[config.mk]
export PLATFORM = ihp-sg13g2
export DESIGN_NAME = tdc_frame_collector
export DESIGN_NICKNAME = d
export VERILOG_FILES = /design/src/rtl/tdc_frame_collector_pkg.sv /design/src/rtl/tdc_frame_fifo.sv /design/src/rtl/tdc_frame_collector.sv
export SDC_FILE = /design/constraint.sdc
export NUM_CORES = 1
export LEC_CHECK = 0
export BUFFER_PORTS_ARGS = -buffer_cell sg13g2_buf_2
export CORE_MARGIN = 20
export CORE_UTILIZATION = 59
export CTS_CLUSTER_SIZE = 6
export DETAILED_ROUTE_END_ITERATION = 8
export PLACE_DENSITY_LB_ADDON = 0.1
export SYNTH_ARGS = -nofsm -noshare
export SYNTH_HDL_FRONTEND = slang
export SYNTH_SLANG_ARGS = --single-unit
[constraint.sdc]
create_clock -name clock -period 2 [get_ports clock]
set_input_delay 0 -clock clock [delete_from_list [all_inputs] [get_ports clock]]
set_output_delay 0 -clock clock [all_outputs]
set_load 0.01 [all_outputs]
[src/rtl/tdc_frame_collector_pkg.sv]
// Shared types and sizing for the TDC frame collector.
// The frame layout is what one FIFO entry holds: channel words, hit mask, sequence number.
package tdc_pkg;

   localparam int CH_NUM     = 16;
   localparam int DATA_W     = 10;
   localparam int FIFO_DEPTH = 4;
   localparam int TMO_W      = 16;
   localparam int SEQ_W      = 8;
   localparam int OVF_W      = 8;

   typedef enum logic [1:0] {
      S_IDLE    = 2'd0,
      S_COLLECT = 2'd1,
      S_COMMIT  = 2'd2
   } fsm_t;

   typedef struct packed {
      logic [CH_NUM*DATA_W-1:0] data;
      logic [CH_NUM-1:0]        hit;
      logic [SEQ_W-1:0]         seq;
   } frame_t;

endpackage

[src/rtl/tdc_frame_fifo.sv]
// Generic synchronous FIFO; a push into a full FIFO is taken only when a pop happens in the same cycle.
// The head word is presented as zero while the FIFO is empty.
module tdc_frame_fifo #(
   parameter int WIDTH = 8,
   parameter int DEPTH = 4
) (
   input  logic                     clock,
   input  logic                     rst,
   input  logic                     push,
   input  logic [WIDTH-1:0]         din,
   input  logic                     pop,
   output logic [WIDTH-1:0]         dout,
   output logic                     full,
   output logic                     empty,
   output logic [$clog2(DEPTH):0]   level
);
   localparam int AW = $clog2(DEPTH);
   localparam int LW = AW + 1;

   logic [WIDTH-1:0] mem_r [DEPTH];
   logic [AW-1:0]    wr_ptr_r;
   logic [AW-1:0]    rd_ptr_r;
   logic [LW-1:0]    level_r;
   logic             push_ok_s;
   logic             pop_ok_s;

   assign empty     = (level_r == LW'(0));
   assign full      = (level_r == LW'(DEPTH));
   assign pop_ok_s  = pop & ~empty;
   assign push_ok_s = push & (~full | pop_ok_s);
   assign dout      = empty ? WIDTH'(0) : mem_r[rd_ptr_r];
   assign level     = level_r;

   // Storage array; never read while empty, so it needs no reset
   always_ff @(posedge clock) begin
      if (push_ok_s) begin
         mem_r[wr_ptr_r] <= din;
      end else begin
         mem_r[wr_ptr_r] <= mem_r[wr_ptr_r];
      end
   end

   // Read/write pointers and occupancy
   always_ff @(posedge clock) begin
      if (rst) begin
         wr_ptr_r <= AW'(0);
         rd_ptr_r <= AW'(0);
         level_r  <= LW'(0);
      end else begin
         if (push_ok_s) wr_ptr_r <= wr_ptr_r + AW'(1);
         if (pop_ok_s)  rd_ptr_r <= rd_ptr_r + AW'(1);
         case ({push_ok_s, pop_ok_s})
            2'b10:   level_r <= level_r + LW'(1);
            2'b01:   level_r <= level_r - LW'(1);
            default: level_r <= level_r;
         endcase
      end
   end

endmodule

[src/rtl/tdc_frame_collector.sv]
// Gathers one word per masked TDC channel into a frame and commits it to a frame FIFO.
// Frames close when every masked channel has hit, or on timeout in partial mode.
module tdc_frame_collector
   import tdc_pkg::*;
(
   input  logic                          clock,
   input  logic                          rst,
   input  logic [CH_NUM*DATA_W-1:0]      ch_data,
   input  logic [CH_NUM-1:0]             ch_wr,
   input  logic [CH_NUM-1:0]             ch_mask,
   input  logic                          mode,
   input  logic [TMO_W-1:0]              timeout,
   output logic [CH_NUM*DATA_W-1:0]      out_data,
   output logic [CH_NUM-1:0]             out_hit,
   output logic [SEQ_W-1:0]              out_seq,
   output logic                          out_valid,
   input  logic                          out_ready,
   output logic [$clog2(FIFO_DEPTH):0]   fifo_level,
   output logic [OVF_W-1:0]              ovf_cnt,
   output logic                          busy
);
   localparam int FRAME_W = $bits(frame_t);

   fsm_t                     state_r;
   fsm_t                     state_nxt_s;
   logic [CH_NUM*DATA_W-1:0] data_r;
   logic [CH_NUM-1:0]        hit_r;
   logic [CH_NUM-1:0]        accepted_s;
   logic [TMO_W-1:0]         tmr_r;
   logic [TMO_W-1:0]         tmr_nxt_s;
   logic [TMO_W-1:0]         tmo_eff_s;
   logic [SEQ_W-1:0]         seq_r;
   logic [OVF_W-1:0]         ovf_r;
   logic                     gathering_s;
   logic                     complete_s;
   logic                     commit_s;
   logic                     pop_s;
   logic                     push_ok_s;
   logic                     fifo_full_s;
   logic                     fifo_empty_s;
   frame_t                   frame_in_s;
   frame_t                   frame_out_s;

   // Repeat writes to an already-hit channel are filtered here, so the first write wins
   assign gathering_s = (state_r == S_IDLE) || (state_r == S_COLLECT);
   assign accepted_s  = gathering_s ? (ch_wr & ch_mask & ~hit_r) : CH_NUM'(0);
   assign complete_s  = (((hit_r | accepted_s) & ch_mask) == ch_mask);
   assign tmo_eff_s   = (timeout == TMO_W'(0)) ? TMO_W'(1) : timeout;
   assign pop_s       = ~fifo_empty_s & out_ready;
   assign push_ok_s   = commit_s & (~fifo_full_s | pop_s);

   // Next-state and timeout counter logic
   always_comb begin
      state_nxt_s = state_r;
      tmr_nxt_s   = tmr_r;
      commit_s    = 1'b0;
      case (state_r)
         S_IDLE: begin
            if (|accepted_s) begin
               tmr_nxt_s   = TMO_W'(1);
               state_nxt_s = complete_s ? S_COMMIT : S_COLLECT;
            end else begin
               state_nxt_s = S_IDLE;
            end
         end
         S_COLLECT: begin
            if (complete_s) begin
               state_nxt_s = S_COMMIT;
            end else if (mode && (tmr_r >= tmo_eff_s)) begin
               state_nxt_s = S_COMMIT;
            end else begin
               state_nxt_s = S_COLLECT;
               tmr_nxt_s   = (tmr_r != '1) ? (tmr_r + TMO_W'(1)) : tmr_r;
            end
         end
         S_COMMIT: begin
            commit_s    = 1'b1;
            state_nxt_s = S_IDLE;
         end
         default: begin
            state_nxt_s = S_IDLE;
         end
      endcase
   end

   // FSM state and timeout counter registers
   always_ff @(posedge clock) begin
      if (rst) begin
         state_r <= S_IDLE;
         tmr_r   <= TMO_W'(0);
      end else begin
         state_r <= state_nxt_s;
         tmr_r   <= tmr_nxt_s;
      end
   end

   // Capture registers plus sequence and drop counters
   always_ff @(posedge clock) begin
      if (rst) begin
         data_r <= '0;
         hit_r  <= CH_NUM'(0);
         seq_r  <= SEQ_W'(0);
         ovf_r  <= OVF_W'(0);
      end else if (commit_s) begin
         data_r <= '0;
         hit_r  <= CH_NUM'(0);
         if (push_ok_s) begin
            seq_r <= seq_r + SEQ_W'(1);
         end else if (ovf_r != '1) begin
            ovf_r <= ovf_r + OVF_W'(1);
         end else begin
            ovf_r <= ovf_r;
         end
      end else begin
         hit_r <= hit_r | accepted_s;
         for (int i = 0; i < CH_NUM; i++) begin
            if (accepted_s[i]) begin
               data_r[i*DATA_W +: DATA_W] <= ch_data[i*DATA_W +: DATA_W];
            end
         end
      end
   end

   assign frame_in_s.data = data_r;
   assign frame_in_s.hit  = hit_r;
   assign frame_in_s.seq  = seq_r;

   tdc_frame_fifo #(
      .WIDTH (FRAME_W),
      .DEPTH (FIFO_DEPTH)
   ) u_fifo (
      .clock (clock),
      .rst   (rst),
      .push  (commit_s),
      .din   (frame_in_s),
      .pop   (pop_s),
      .dout  (frame_out_s),
      .full  (fifo_full_s),
      .empty (fifo_empty_s),
      .level (fifo_level)
   );

   assign out_data  = frame_out_s.data;
   assign out_hit   = frame_out_s.hit;
   assign out_seq   = frame_out_s.seq;
   assign out_valid = ~fifo_empty_s;
   assign ovf_cnt   = ovf_r;
   assign busy      = (state_r != S_IDLE);

endmodule

Word level (Yosys, flattened, before mapping)
Memories as Yosys holds them, arrays and structs flattened. A register that Yosys moved wholly into a read port is not among the register bits.
Cells that the tools add are included.

cells by class
  add/sub/neg operators = 7
  magnitude comparators = 1
  equal/unequal tests = 13
  mux-type cells = 21
  bitwise operators = 15
  reduce and logical (&&, ||, !) cells = 14

operators by type and width
  kind                                                    count
  2-to-1 mux 184 bit                                      2
  2-to-1 mux 16 bit                                       6
  AND 16 bit                                              3
  case mux 16 bit (2 select lines)                        1
  adder 16 x 1 -> 16 bit (second input constant)          1
  adder 8 x 1 -> 8 bit (second input constant)            2
  equality test 16 bit                                    1
  >= comparator 16 bit                                    1
  zero test 16 bit                                        1
  inequality test 16 bit (second input constant)          1
  inverter 16 bit                                         1
  OR 16 bit                                               1
  OR reduction 16 bit                                     1
  2-to-1 mux 2 bit                                        6
  inequality test 8 bit (second input constant)           1
  case mux 3 bit (2 select lines)                         1
  nonzero test 2 bit                                      3
  AND reduction 5 bit                                     1
  adder 2 x 1 -> 2 bit (second input constant)            2
  AND 1 bit                                               4
  equality test 2 x 1 -> 1 bit (second input constant)    2
  equality test 2 bit (second input constant)             2
  2-to-1 mux 1 bit                                        4
  inequality test 2 x 1 -> 1 bit (second input constant)  2
  other kinds (15)                                        21

storage, ports and cells
  register bits after elaboration = 217
  bits in writable memories = 736
  memories = 1

memory list
  memory        depth  bits a word  read ports  clocked after Yosys merged registers in  wr ports  RTL line              RTL
  u_fifo.mem_r  4      184          1           1                                        1         tdc_frame_fifo.sv:20  logic [WIDTH-1:0] mem_r [DEPTH];

Longest topological paths before layout
Gate-level depths: netlist of run 1.

  depth in word-level cells = 9
  mapped depth = 12
  gate-level depth less buffers = 7

Cells and area by module
Synthesis of run 1 repeated with hierarchy kept, for this count alone.

unflattened totals
  cell total of the unflattened synthesis = 3192
  area, all modules = 79934.8 sq um

by module, submodules not included
  module               times used  cells each  area each (sq um)  seq. area each (sq um)
  tdc_frame_fifo       1           2051        61760.4            36496.7
  tdc_frame_collector  1           1141        18174.4            10287.6

Worst setup path after synthesis of run 1
Ideal clock, no wire load.

  path kind = register to register
  from = reg state_r[0]
  to = reg seq_r[7]
  setup time = 120 ps
  arrival time = 1293 ps
  slack = 587 ps
  stages on the path, launching flop included = 13
  path buffers = 5
  cells stage by stage = dfrbpq_1 -> buf_8 -> nand2b_2 -> buf_8 -> a21oi_2 -> buf_8 -> and3_2 -> buf_8 -> and4_1 -> buf_8 -> nand3_1 -> xor2_1 -> nor2_2

between the ends
  word-level cells in the longest chain between the ends = 4

ends and longest elaborated chain
  item                               RTL line                    RTL
  start, declared                    tdc_frame_collector.sv:24   fsm_t state_r;
  start signal, assigned             tdc_frame_collector.sv:92   state_r <= state_nxt_s;
  equality test 2 bit (*)            tdc_frame_collector.sv:57   case (state_r)
  2-to-1 mux 1 bit (*)               tdc_frame_collector.sv:57
  AND 1 bit                          tdc_frame_collector.sv:50   assign push_ok_s = commit_s & (~fifo_full_s | pop_s);
  AND reduction 2 bit (no line) (*)  -
  end signal, assigned               tdc_frame_collector.sv:108  seq_r <= seq_r + SEQ_W'(1);
  end, declared                      tdc_frame_collector.sv:32   logic [SEQ_W-1:0] seq_r;

Every way passes the cells marked *; elsewhere a longest branch is shown, timed or not.
A chain may end at the register's enable or synchronous reset.

Worst setup path in the final report of run 1
  from = reg state_r[1]
  to = reg tmr_r[2]

between the ends
  word-level cells in the longest chain between the ends = 8
  elaborated cells between the ends (all ways) = 15
  those cells by class = eq/ne (6); mux (2); bitwise (2); reduce/logical (5)

ends and longest elaborated chain
  item                                                                    RTL line                                              RTL
  equality test 2 x 1 -> 1 bit / zero test 2 bit (equally long branches)  tdc_frame_collector.sv:45, tdc_frame_collector.sv:57
  logical OR 1 bit                                                        tdc_frame_collector.sv:45                             assign gathering_s = (state_r == S_IDLE) || (state_r == S_COLLECT);
  2-to-1 mux 16 bit                                                       tdc_frame_collector.sv:46                             assign accepted_s = gathering_s ? (ch_wr & ch_mask & ~hit_r) : CH_NUM'(0);
  OR 16 bit                                                               tdc_frame_collector.sv:47                             assign complete_s = (((hit_r | accepted_s) & ch_mask) == ch_mask);
  AND 16 bit                                                              tdc_frame_collector.sv:47
  equality test 16 bit                                                    tdc_frame_collector.sv:47
  inequality test 2 bit (no line)                                         -
  AND reduction 5 bit (no line)                                           -
  end signal, assigned                                                    tdc_frame_collector.sv:93                             tmr_r <= tmr_nxt_s;
  end, declared                                                           tdc_frame_collector.sv:29                             logic [TMO_W-1:0] tmr_r;

Several ways; a longest one is shown, not always the timed one.

==> summary.md, run 1 <==
| Metric | Value |
|---|---|
| Number of remaining DRC errors | `0` |
| Area leader, netlist | `dfrbpq_1` |
| Period utilisation layout | `0.9152` |
| Post-Syn Instances | `3,433` |
| CTS tree | `done` |
| Peak Freq | `0.5463 GHz` |
| Post-CTS setup buffers | `0` |
| Critical path, cell by cell | `buf_1 > nor2b_1 > a22oi_1 > nand4_1 > o21ai_1 > buf_2 > buf_1 > nand3_1 > a21o_1 > nand3_1` |
| Reg clk slew, reported paths | `roughly 0.020 ns` |
| Hold Startpoint | `ch_wr[9]` |
| Tap Count | `0` |
| Clock latency on the worst-skew pair | `0.41 ns` |
| Routed wire length | `157,800 microns` |
| Fin. max-slew vios | `0` |
| First-pass GRT wire length | `237,200 microns` |
| Largest family of logic cells by synthesized area | `multiplexers` |
| Synthesized area | `81,190 sq um` |
| CP required | `2.28 ns` |
| Min Clock Period, post-route | `1.830 ns` |
| Share of the synthesized area in the top cell type | `0.5762` |
| Clock Root Buffer | `buf_16` |
| ANT nets after route | `0` |
| Via count | `28,501` |
| Drt pass-1 iters | `5` |
| DR iter-0 viols | `1,150` |
| Final #Nets | `around 5,300` |
| Hold WC Path Type | `in -> reg` |
| Worst setup SP type | `flip-flop` |
| Capturing point of the worst reg2reg path | `tmr_r[2]` |
| Vias in the first global route | `31,192` |
| Number of max-fanout violations in the final report | `1` |
| Post-DP HPWL | `118,700 microns` |
| Peak VDD IR | `approximately 20 mV` |
| Actual slew at the worst max-slew pin | `roughly 0.44 ns` |
| Max-cap violations | `0` |
| Gr usage total | `0.1193` |
| Hold path endpoint | `hit_r[9]` |
| Num rows | `slightly below 100` |
| Distinct cell type count after synthesis | `41` |
| Via density | `5.572` |
| Seq. cell area | `between 40,000 and 50,000 sq um` |
| Initial Utilization | `0.5976` |
| Num CTS Buffers | `approximately 210` |
| Setup violators final | `0` |
| Multi-input gate area | `between 20,000 and 30,000 sq um` |
| Post-synthesis compound-gate area fraction | `0.03238` |
| Core area | `around 140,000 sq um` |
| Mux contribution to synthesized area | `0.2426` |
| Filler cells | `5,216` |
| Wire length on Metal3 | `73,000 microns` |
| Worst path top cell family by delay | `simple AND/OR/NAND/NOR gates` |
| Ant. Diodes | `0` |
| CP endpoint kind | `flip-flop` |
| Slew margin rel. | `0.8246` |
| Synth Register Bits | `955` |
| CTS max path bufs | `4` |
| Syn. warnings | `1` |
| Largest net degree at the start of global routing | `17` |
| Routed length on Metal4 | `1730 microns` |
| Ranking of synthesized cells by area | `dfrbpq_1 58%, mux2_1 16%, mux4_1 8.6%` |
| Reg2reg path depth | `10` |
| DIE WIDTH | `411.0 microns` |
| Simple-gate area share of the yosys netlist | `0.08358` |
| IO buf count | `408` |
| Critical path class | `reg -> reg` |
| Initial antenna violation count | `3` |
| Die area | `168,900 sq um` |
| IO Pins | `409` |
| Grt total ovfl | `0` |
| Max Fanout on Critical Path | `7` |
| Metal2 WL | `83,010 microns` |
| Status | `complete, but fails checks` |
| Worst Skew | `about 0.012 ns` |
| Cell area power density | `483.8 nW/um^2` |
| CP Buf/Inv Count | `3` |
| Leakage Power | `2893 nW` |
| Die span in y | `just over 400 microns` |
| Worst R2R Start | `state_r[1]` |
| Slowest stage cell, crit path | `nand4_1` |
| Post-synthesis sequential area ratio | `0.5762` |
| # clock sinks | `between 900 and 1,000` |
| Post-synthesis xor/xnor area fraction | `0.004112` |
| Placer congestion estimate | `0.5575` |
| Unrepaired setup endpoints after global routing | `no` |
| TNS Setup | `0 ns` |
| Crit path largest cell delay | `0.26 ns` |
| Primary FF master, synth | `dfrbpq_1` |
| Hold Fails Final Rpt | `0` |
| Reg2reg setup slack | `~0.17 ns` |
| Post-synthesis average cell area | `between 20 and 25 sq um` |
| Total power | `49.70 mW` |
| Routed len/inst | `just over 30 microns` |
| Failing checks | `max-fanout violations` |
| Crit path arrival time | `2.11 ns` |
| Synthesis-to-layout area growth | `26.52%` |
| Hold path cells | `4` |
| H-tree depth | `5` |
| Fraction of layout cells with a size suffix above 1 | `0.1498` |
## worst max-delay path by stage
| stage | startpoint | endpoint | slack, ns | depth (start not counted) |
|---|---|---|---|---|
| final | state_r[1] | tmr_r[2] | 0.17 | 10 |
| after global routing | state_r[1] | tmr_r[2] | 0.01 | 10 |
| after CTS | flip-flop | out_data[12] | 0.03 | 7 |
| after detailed placement | state_r[1] | tmr_r[2] | 0.04 | 10 |
| after global placement | state_r[1] | tmr_r[5] | 0.07 | 10 |
| after floorplan | state_r[0] | seq_r[7] | 0.59 | 12 |
## cells by family after synthesis
logic type,count (synthesis)
flops,955
compound gates,280
xor+xnor,23
simple gates,812
buf+inv,479
other cells,1
mux,883
## layout make-up
class	count	area share
sequential	955	0.4555
multi-input combinational	1998	0.2866
timing repair buffer	951	0.09556
clock buffer	209	0.09229
tie	955	0.06747
inverter	45	0.002437
clock inverter	2	0.0001590
## synthesized netlist by cell type (15+ instances only)
| master | number |
|---|---|
| nand3_1 | 32 |
| nor2b_1 | 214 |
| buf_4 | 47 |
| mux2_1 | 699 |
| nor2b_2 | 16 |
| o21ai_1 | 63 |
| buf_1 | 270 |
| buf_2 | 57 |
| inv_1 | 42 |
| dfrbpq_1 | 955 |
| and2_1 | 25 |
| a21oi_1 | 189 |
| nor2_1 | 44 |
| mux4_1 | 184 |
| buf_8 | 54 |
| xor2_1 | 15 |
| nand2_1 | 413 |
## tightest hold or removal path: cells and delay by family
family,cells,cell delay [ns]
AO/OA/AOI/OAI,1,0.08
AND/OR/NAND/NOR,2,0.22
buffers and inverters,1,0.09
## registers in the layout, summed over array words and instances, names as in the netlist, named ones only
| name | cells |
|---|---|
| u_fifo.level | 3 |
| u_fifo.mem_r | 736 |
| u_fifo.rd_ptr_r | 2 |
| ovf_cnt | 8 |
| hit_r | 16 |
| data_r | 160 |
| seq_r | 8 |
| tmr_r | 16 |
| state_r | 2 |
| u_fifo.wr_ptr_r | 2 |
## per-layer routing
metal   up-vias  part of all wire  global-route usage
Metal4        8             0.011           0.0006901
Metal2    13001              0.53              0.2816
Metal3      283              0.46              0.2020
Metal1    15209                 -                   -
Metal5        -           0.00028                   0
## cells in the final DEF (no fill, tap or decap), types with 8 or more instances in the layout
master,count
a21oi_1,189
a22oi_1,14
and2_1,25
buf_1,252
buf_16,209
buf_2,478
buf_4,29
buf_8,13
dfrbpq_1,953
dlygate4sd3_1,179
inv_1,43
mux2_1,699
mux4_1,184
nand2_1,413
nand2b_1,12
nand3_1,32
nand4_1,11
nor2_1,44
nor2b_1,214
nor2b_2,16
nor3_1,12
o21ai_1,63
tiehi,955
xnor2_1,8
xor2_1,15
## what timing repair did
item	4_1_cts	5_1_grt
gates resized for setup	1	5
hold buffers	179	0
hold endpoints to repair	183	0
cloned	0	0
pin swaps	0	2
setup endpoints to repair	13	20
## power by group
group          internal [mW]  switching (mW)  total [mW]
registers               26.3           0.205        26.5
clock network           15.2            6.51        21.7
logic                  0.707           0.761        1.47
total                   42.2            7.48        49.7
## stage by stage
stage | cell area, sq um | hold slack [ns] | std cells | setup slack (ns) | util
after floorplan | 88110 | 0.1033 | 4387 | 0.5872 | -
after global placement | 90280 | 0.1711 | 4724 | 0.06942 | 0.6645
after detailed placement | 90290 | 0.1717 | 4725 | 0.04036 | 0.6645
after CTS | 102700 | 0.001523 | 5115 | 0.02690 | 0.7560
after global routing | 102700 | 0.002408 | 5115 | 0.01173 | 0.7560
final | 102700 | 0.03582 | 5115 | 0.1696 | 0.7560
Note: power is estimated with default switching activity, not from simulation.
==> run 2, diff against run 1 <==
--- a/config.mk
+++ b/config.mk
@@ -8,3 +8,3 @@
 export BUFFER_PORTS_ARGS = -buffer_cell sg13g2_buf_2
-export CORE_MARGIN = 20
+export CORE_MARGIN = 24
 export CORE_UTILIZATION = 59
==> constraint.sdc (replaced) <==
create_clock -name clock -period 2 [get_ports clock]
set_input_delay 0.1 -clock clock [delete_from_list [all_inputs] [get_ports clock]]
set_output_delay 0.1 -clock clock [all_outputs]
set_load 0.01 [all_outputs]
==> run 2 against run 1 <==
  * The flow still finishes with violations (max-fanout violations)
  * Combinational power barely moved
  * Clock power barely moved
  * Total power barely moved
  * Flip-flop and latch count did not move
  * Core utilization fell by 0.20 points
  * Setup slack got worse by 0.049 ns
  * Sequential share of layout area rose by 0.12 points
  * Wire length rose by 0.86%
  * Count of clock-buffer cells in the layout did not move
  * Final cell count fell by 0.35%
==> summary.md, run 2 (synthesis gave the netlist of run 1 again) <==
| Metric | Value |
|---|---|
| Cell area power density | `484.7 nW/um^2` |
| Capturing point of the worst reg2reg path | `tmr_r[4]` |
| Fin. max-slew vios | `0` |
| Most flops, register | `u_fifo.mem_r` |
| Tap Count | `0` |
| Hold path cells | `4` |
| Clock latency on the worst-skew pair | `0.41 ns` |
| Hold_ws | `between 0.07 and 0.08 ns` |
| Drt pass-1 iters | `5` |
| CTS max path bufs | `4` |
| Period utilisation layout | `0.9396` |
| Worst Skew | `between 0.01 and 0.015 ns` |
| Final #Nets | `~5,300` |
| Via density | `5.621` |
| Peak Freq | `0.5321 GHz` |
| Routed len/inst | `31.22 microns` |
| Largest net degree at the start of global routing | `17` |
| Reg2reg setup slack | `0.12 ns` |
| Placed insts | `4,722` |
| CP required | `~2.3 ns` |
| Failing checks | `max-fanout violations` |
| First-pass GRT wire length | `237,800 microns` |
| Grt total ovfl | `0` |
| Reg2reg path depth | `10` |
| CP Buf/Inv Count | `3` |
| Worst R2R Start | `state_r[1]` |
| DIE WIDTH | `419.0 microns` |
| Unrepaired setup endpoints after global routing | `no` |
| Setup violators final | `0` |
| Initial Utilization | `0.5976` |
| Hold path endpoint | `u_fifo.level[2]` |
| TNS Setup | `0 ns` |
| Total power | `49.66 mW` |
| Critical path, cell by cell | `buf_4 > buf_1 > nor2b_1 > a22oi_1 > nand4_1 > o21ai_1 > buf_4 > and2_1 > and2_1 > mux2_1` |
| Vias in the first global route | `about 31,000` |
| Hold Startpoint | `out_ready` |
| Number of max-fanout violations in the final report | `1` |
| Reg clk slew, reported paths | `roughly 0.02 ns` |
| ANT nets after route | `0` |
| Gr usage total | `0.1153` |
| CTS tree | `done` |
| CP endpoint kind | `flip-flop` |
| Actual slew at the worst max-slew pin | `0.3882 ns` |
| IO buf count | `408` |
| # clock sinks | `955` |
| Fraction of layout cells with a size suffix above 1 | `0.1507` |
| Crit path arrival time | `2.16 ns` |
| Critical path class | `reg -> reg` |
| Status | `complete, but fails checks` |
| Most frequent cells in the layout | `955 x tiehi, 953 x dfrbpq_1, 699 x mux2_1, 483 x buf_2, 413 x nand2_1` |
| H-tree depth | `5` |
| Num rows | `97` |
| Number of remaining DRC errors | `0` |
| DR iter-0 viols | `1,242` |
| Slowest stage cell, crit path | `o21ai_1` |
| Die span in y | `419.0 microns` |
| Placer congestion estimate | `0.5452` |
| Via count | `28,648` |
| Slack of the critical path | `0.1207 ns` |
| Non-filler cells, final | `5,097` |
| Hold WC Path Type | `in -> reg` |
| Leakage Power | `roughly 2900 nW` |
| Routed wire length | `roughly 160,000 microns` |
| Min Clock Period, post-route | `1.879 ns` |
| Worst path top cell family by delay | `simple AND/OR/NAND/NOR gates` |
| Slew margin rel. | `0.8452` |
| Synthesis-to-layout area growth | `26.19%` |
| Post-DP HPWL | `119,700 microns` |
| Worst setup SP type | `flip-flop` |
| Largest register FFs | `736` |
| Max-cap violations | `0` |
| Crit path largest cell delay | `0.30 ns` |
| Commonest non-fill, non-tap cell in the layout | `tiehi` |
| Die area | `about 180,000 sq um` |
| Max Fanout on Critical Path | `8` |
| Peak VDD IR | `9.757 mV` |
| Setup WS pre-CTS | `0.07719 ns` |
| IO Pins | `between 400 and 500` |
| Num CTS Buffers | `209` |
| Largest regs | `u_fifo.mem_r x736, data_r x160` |
| Clock Root Buffer | `buf_16` |
| Core area | `135,900 sq um` |
| Hold Fails Final Rpt | `0` |
| Initial antenna violation count | `3` |
-- run 2: worst min-delay path, delay by kind of cell --
kind / cells / cell delay [ns]
compound gates: 1 / 0.09
simple gates: 2 / 0.15
buf+inv: 1 / 0.10
-- run 2: repair_timing --
item | CTS | global route
hold buffers | 161 | 0
hold endpoints to repair | 166 | 0
gates resized for setup | 1 | 4
setup buffers | 0 | 2
pin swaps | 0 | 2
endpoints found under the setup margin | 53 | 44
-- run 2: stage by stage --
stage	util	area [sq um]
floorplan	-	88110
global placement	0.6645	90290
detailed placement	0.6645	90290
CTS	0.7538	102400
global route	0.7540	102400
finish	0.7540	102500
-- run 2: worst max path at each step --
stage | start | endpoint | slack (ns) | depth (start not counted)
after floorplan | state_r[0] | seq_r[7] | 0.59 | 12
after global placement | state_r[1] | tmr_r[9] | 0.1 | 10
after detailed placement | state_r[1] | tmr_r[4] | 0.08 | 10
after CTS | flip-flop | out_data[91] | 0.02 | 5
after global routing | u_fifo.level[1] | out_data[71] | 0.009 | 7
final | state_r[1] | tmr_r[4] | 0.12 | 10
-- run 2: area by class of cell --
class	count	area [sq um]
clock inverter	2	16.33
fill	5109	33420
inverter	45	250.4
timing repair buffer	932	9529
clock buffer	209	9480
multi-input combinational	1998	29450
sequential	955	46790
antenna	1	5.443
tie	955	6931
-- run 2: layer usage --
layer / global-route usage / share of wire / routed length (microns) / vias up
Metal4: 0.001112 / 0.013 / 2124 / 8
Metal2: 0.2756 / 0.53 / 84650 / 13128
Metal3: 0.1921 / 0.45 / 72110 / 348
Metal1: - / - / - / 15164
Metal5: 0 / 0.0016 / 252 / -
-- run 2: report_power, final --
| group | total, mW | switching, mW | internal, mW |
|---|---|---|---|
| Clock | 21.7 | 6.49 | 15.2 |
| Combinational | 1.45 | 0.758 | 0.692 |
| Sequential | 26.5 | 0.203 | 26.3 |
| Total | 49.7 | 7.45 | 42.2 |
==> run 3, diff against run 2 <==
- ABC_CLOCK_PERIOD_IN_PS: unset -> 1800
- SYNTH_HIERARCHICAL: unset -> 1
- clock period: 2 -> 1.8 ns (I/O delays scaled with it)
==> run 3 against run 2 <==
  * The run still ends with max-fanout violations unresolved
  * Largest cell class unchanged
  * Critical path depth down 4
  * Worst hold slack got worse by 0.0034 ns
  * Setup slack got worse by 0.024 ns
  * Cell area rose by 1.0%
==> summary.md, run 3 <==
| Metric | Value |
|---|---|
| Worst R2R Start | `state_r[1]` |
| Share of the synthesized area in the top cell type | `0.5853` |
| Vias in the first global route | `31,023` |
| Syn. warnings | `4` |
| Gr usage total | `0.1187` |
| Clock latency on the worst-skew pair | `0.41 ns` |
| Most flops, register | `u_fifo/mem_r` |
| TNS Setup | `0 ns` |
| Post-DP HPWL | `120,400 microns` |
| Hold Startpoint | `ch_wr[7]` |
| Most frequent cells in the layout | `955 x tiehi, 949 x dfrbpq_1, 737 x mux2_1, 515 x buf_2, 354 x nand2_1` |
| Initial Utilization | `0.5991` |
| Reg clk slew, reported paths | `0.02 ns` |
| Num rows | `96` |
| Max-cap violations | `0` |
| Metal2 WL | `86,090 microns` |
| Critical path class | `reg -> out` |
| Routed wire length | `160,900 microns` |
| Max Fanout on Critical Path | `8` |
| Ant. Diodes | `0` |
| Number of remaining DRC errors | `0` |
| Die area | `around 170,000 sq um` |
| CP endpoint kind | `primary output` |
| Reg2reg setup slack | `0.1 ns` |
| Fin. max-slew vios | `0` |
| Final #Nets | `roughly 5,300` |
| Slack of the critical path | `0.09709 ns` |
| Worst setup SP type | `flip-flop` |
| DR iter-0 viols | `1,321` |
| Largest register FFs | `736` |
| Hold WC Path Type | `in -> reg` |
| Actual slew at the worst max-slew pin | `between 0.3 and 0.4 ns` |
| Initial antenna violation count | `4` |
| Number of max-fanout violations in the final report | `1` |
| Placer congestion estimate | `~0.54` |
| CP required | `1.71 ns` |
| Period utilisation layout | `0.9461` |
| Grt total ovfl | `0` |
| Tap Count | `0` |
| Setup WS pre-CTS | `-0.2746 ns` |
| Clock Root Buffer | `buf_16` |
| Post-synthesis sequential area ratio | `0.5853` |
| Metal4 usage | `0.002372` |
| Cell area power density | `534.4 nW/um^2` |
| Unrepaired setup endpoints after global routing | `yes` |
| Peak Freq | `between 0.5 and 0.6 GHz` |
| Primary FF master, synth | `dfrbpq_1` |
| Num CTS Buffers | `between 200 and 250` |
| Via count | `28,540` |
| Post-Syn Instances | `3,192` |
| # clock sinks | `approximately 960` |
| Metal2 Resource Use GR | `0.2845` |
| Synthesis-to-layout area growth | `29.47%` |
| Commonest cells in the netlist | `955 x dfrbpq_1, 737 x mux2_1, 358 x nand2_1` |
| H-tree depth | `5` |
| Commonest non-fill, non-tap cell in the layout | `tiehi` |
| ANT nets after route | `0` |
| Routed len/inst | `~31 microns` |
| Core area | `between 100,000 and 150,000 sq um` |
| First-pass GRT wire length | `238,500 microns` |
| Status | `complete, but fails checks` |
| Largest regs | `u_fifo/mem_r x736, data_r x160` |
| Synth Register Bits | `955` |
| Min Clock Period, post-route | `roughly 1.7 ns` |
| Peak VDD IR | `17.70 mV` |
| Via density | `roughly 5.6` |
| Setup violators final | `0` |
| Worst Skew | `0.01003 ns` |
| Area leader, netlist | `dfrbpq_1` |
| Drt pass-1 iters | `5` |
| Post-synthesis average cell area | `between 20 and 30 sq um` |
| Die span in y | `416.1 microns` |
| Routed length on Metal4 | `2409 microns` |
| Filler cells | `4,842` |
| Synthesized area | `79,940 sq um` |
| Largest net degree at the start of global routing | `17` |
| Crit path arrival time | `around 1.6 ns` |
| GR peak layer | `Metal2` |
| DIE WIDTH | `416.1 microns` |
| Wire length on Metal3 | `72,280 microns` |
| Fraction of layout cells with a size suffix above 1 | `0.1634` |
| Distinct cell type count after synthesis | `36` |
| Hold Fails Final Rpt | `0` |
| Leakage Power | `~2700 nW` |
| IO Pins | `409` |
| Most frequent cell after synthesis | `dfrbpq_1` |
| Total power | `55.31 mW` |
| Slew margin rel. | `0.8606` |
| Metal3 Usage GRT | `0.1962` |
| IO buf count | `around 410` |
| CTS max path bufs | `4` |
| Ranking of synthesized cells by area | `dfrbpq_1 59%, mux2_1 17%, mux4_1 8.8%` |
| CTS tree | `done` |
| Failing checks | `max-fanout violations` |
-- run 3: cell types whose count changed in the layout (fill, tap and decap cells not counted), moves of 8 or more --
cell	delta
buf_2	+32
inv_1	+18
nand2_1	-59
nor2b_2	-9
and3_1	+14
buf_1	-26
buf_4	+17
o21ai_1	-37
nand4_1	+10
mux2_1	+38
buf_8	+30
nand3_1	-17
and2_1	-8
a21oi_1	+9
-- run 3: routing by layer --
| layer | share of wire | vias up |
|---|---|---|
| Metal3 | 0.45 | 310 |
| Metal1 | - | 15153 |
| Metal5 | 0.00058 | - |
| Metal2 | 0.54 | 13065 |
| Metal4 | 0.015 | 12 |
-- run 3: final timing paths --
check | end | cells past startpoint
max | out_data[16] | 6
min | data_r[72] | 4
max reg2reg | u_fifo/mem_r[1][153] | 10
min reg2reg | u_fifo/mem_r[0][44] | 1
-- run 3: power breakdown --
part	switching (mW)	internal (mW)	total (mW)
Combinational	0.886	0.840	1.73
Sequential	0.233	29.3	29.5
Clock	7.17	16.9	24.0
Total	8.29	47.0	55.3
-- run 3: area by class of cell --
cell class,count,area (sq um),share of cell area
Clock buffer,209,9480,0.09161
Multi-Input combinational cell,1945,29400,0.2841
Timing Repair Buffer,984,10540,0.1018
Tie cell,955,6931,0.06697
Sequential cell,955,46800,0.4522
Inverter,60,326.6,0.003156
Clock inverter,2,16.33,0.0001578
-- run 3: kinds of logic (layout without fill, tap and decap cells) --
group	after synthesis	in the layout	share of synthesized area
DFF	955	955	0.5853
muxes	921	921	0.2550
and+or+nand+nor	758	758	0.07949
buffers and inverters	290	1255	0.04764
AOI/OAI and AO/OA	243	243	0.02823
xor gates and xnor gates	23	23	0.004177
other	2	955	0.0001816
-- run 3: per-stage QoR --
step                      cell area [sq um]  hold WS, ns  utilization  instances
after global routing                 103500      0.05402       0.7756       5110
after CTS                            103200      0.02690       0.7734       5100
final                                103500      0.06739       0.7756       5110
after detailed placement              90960       0.2617       0.6818       4728
after global placement                90950       0.2588       0.6817       4726
after floorplan                       86870       0.1958            -       4145
-- run 3: timing repair --
action,in CTS,in global routing
hold buffers,161,0
resized for setup,31,53
hold endpoints to repair,172,0
pin swaps,2,8
setup buffers,0,10
endpoints found under the setup margin,155,141
-- run 3: worst max-delay path, cell delays in order, from the launching register on --
cell and delay [ns]:
dfrbpq_1 0.21, buf_8 0.12, buf_1 0.14, buf_1 0.22, mux4_1 0.33, nor2b_1 0.10, buf_2 0.09
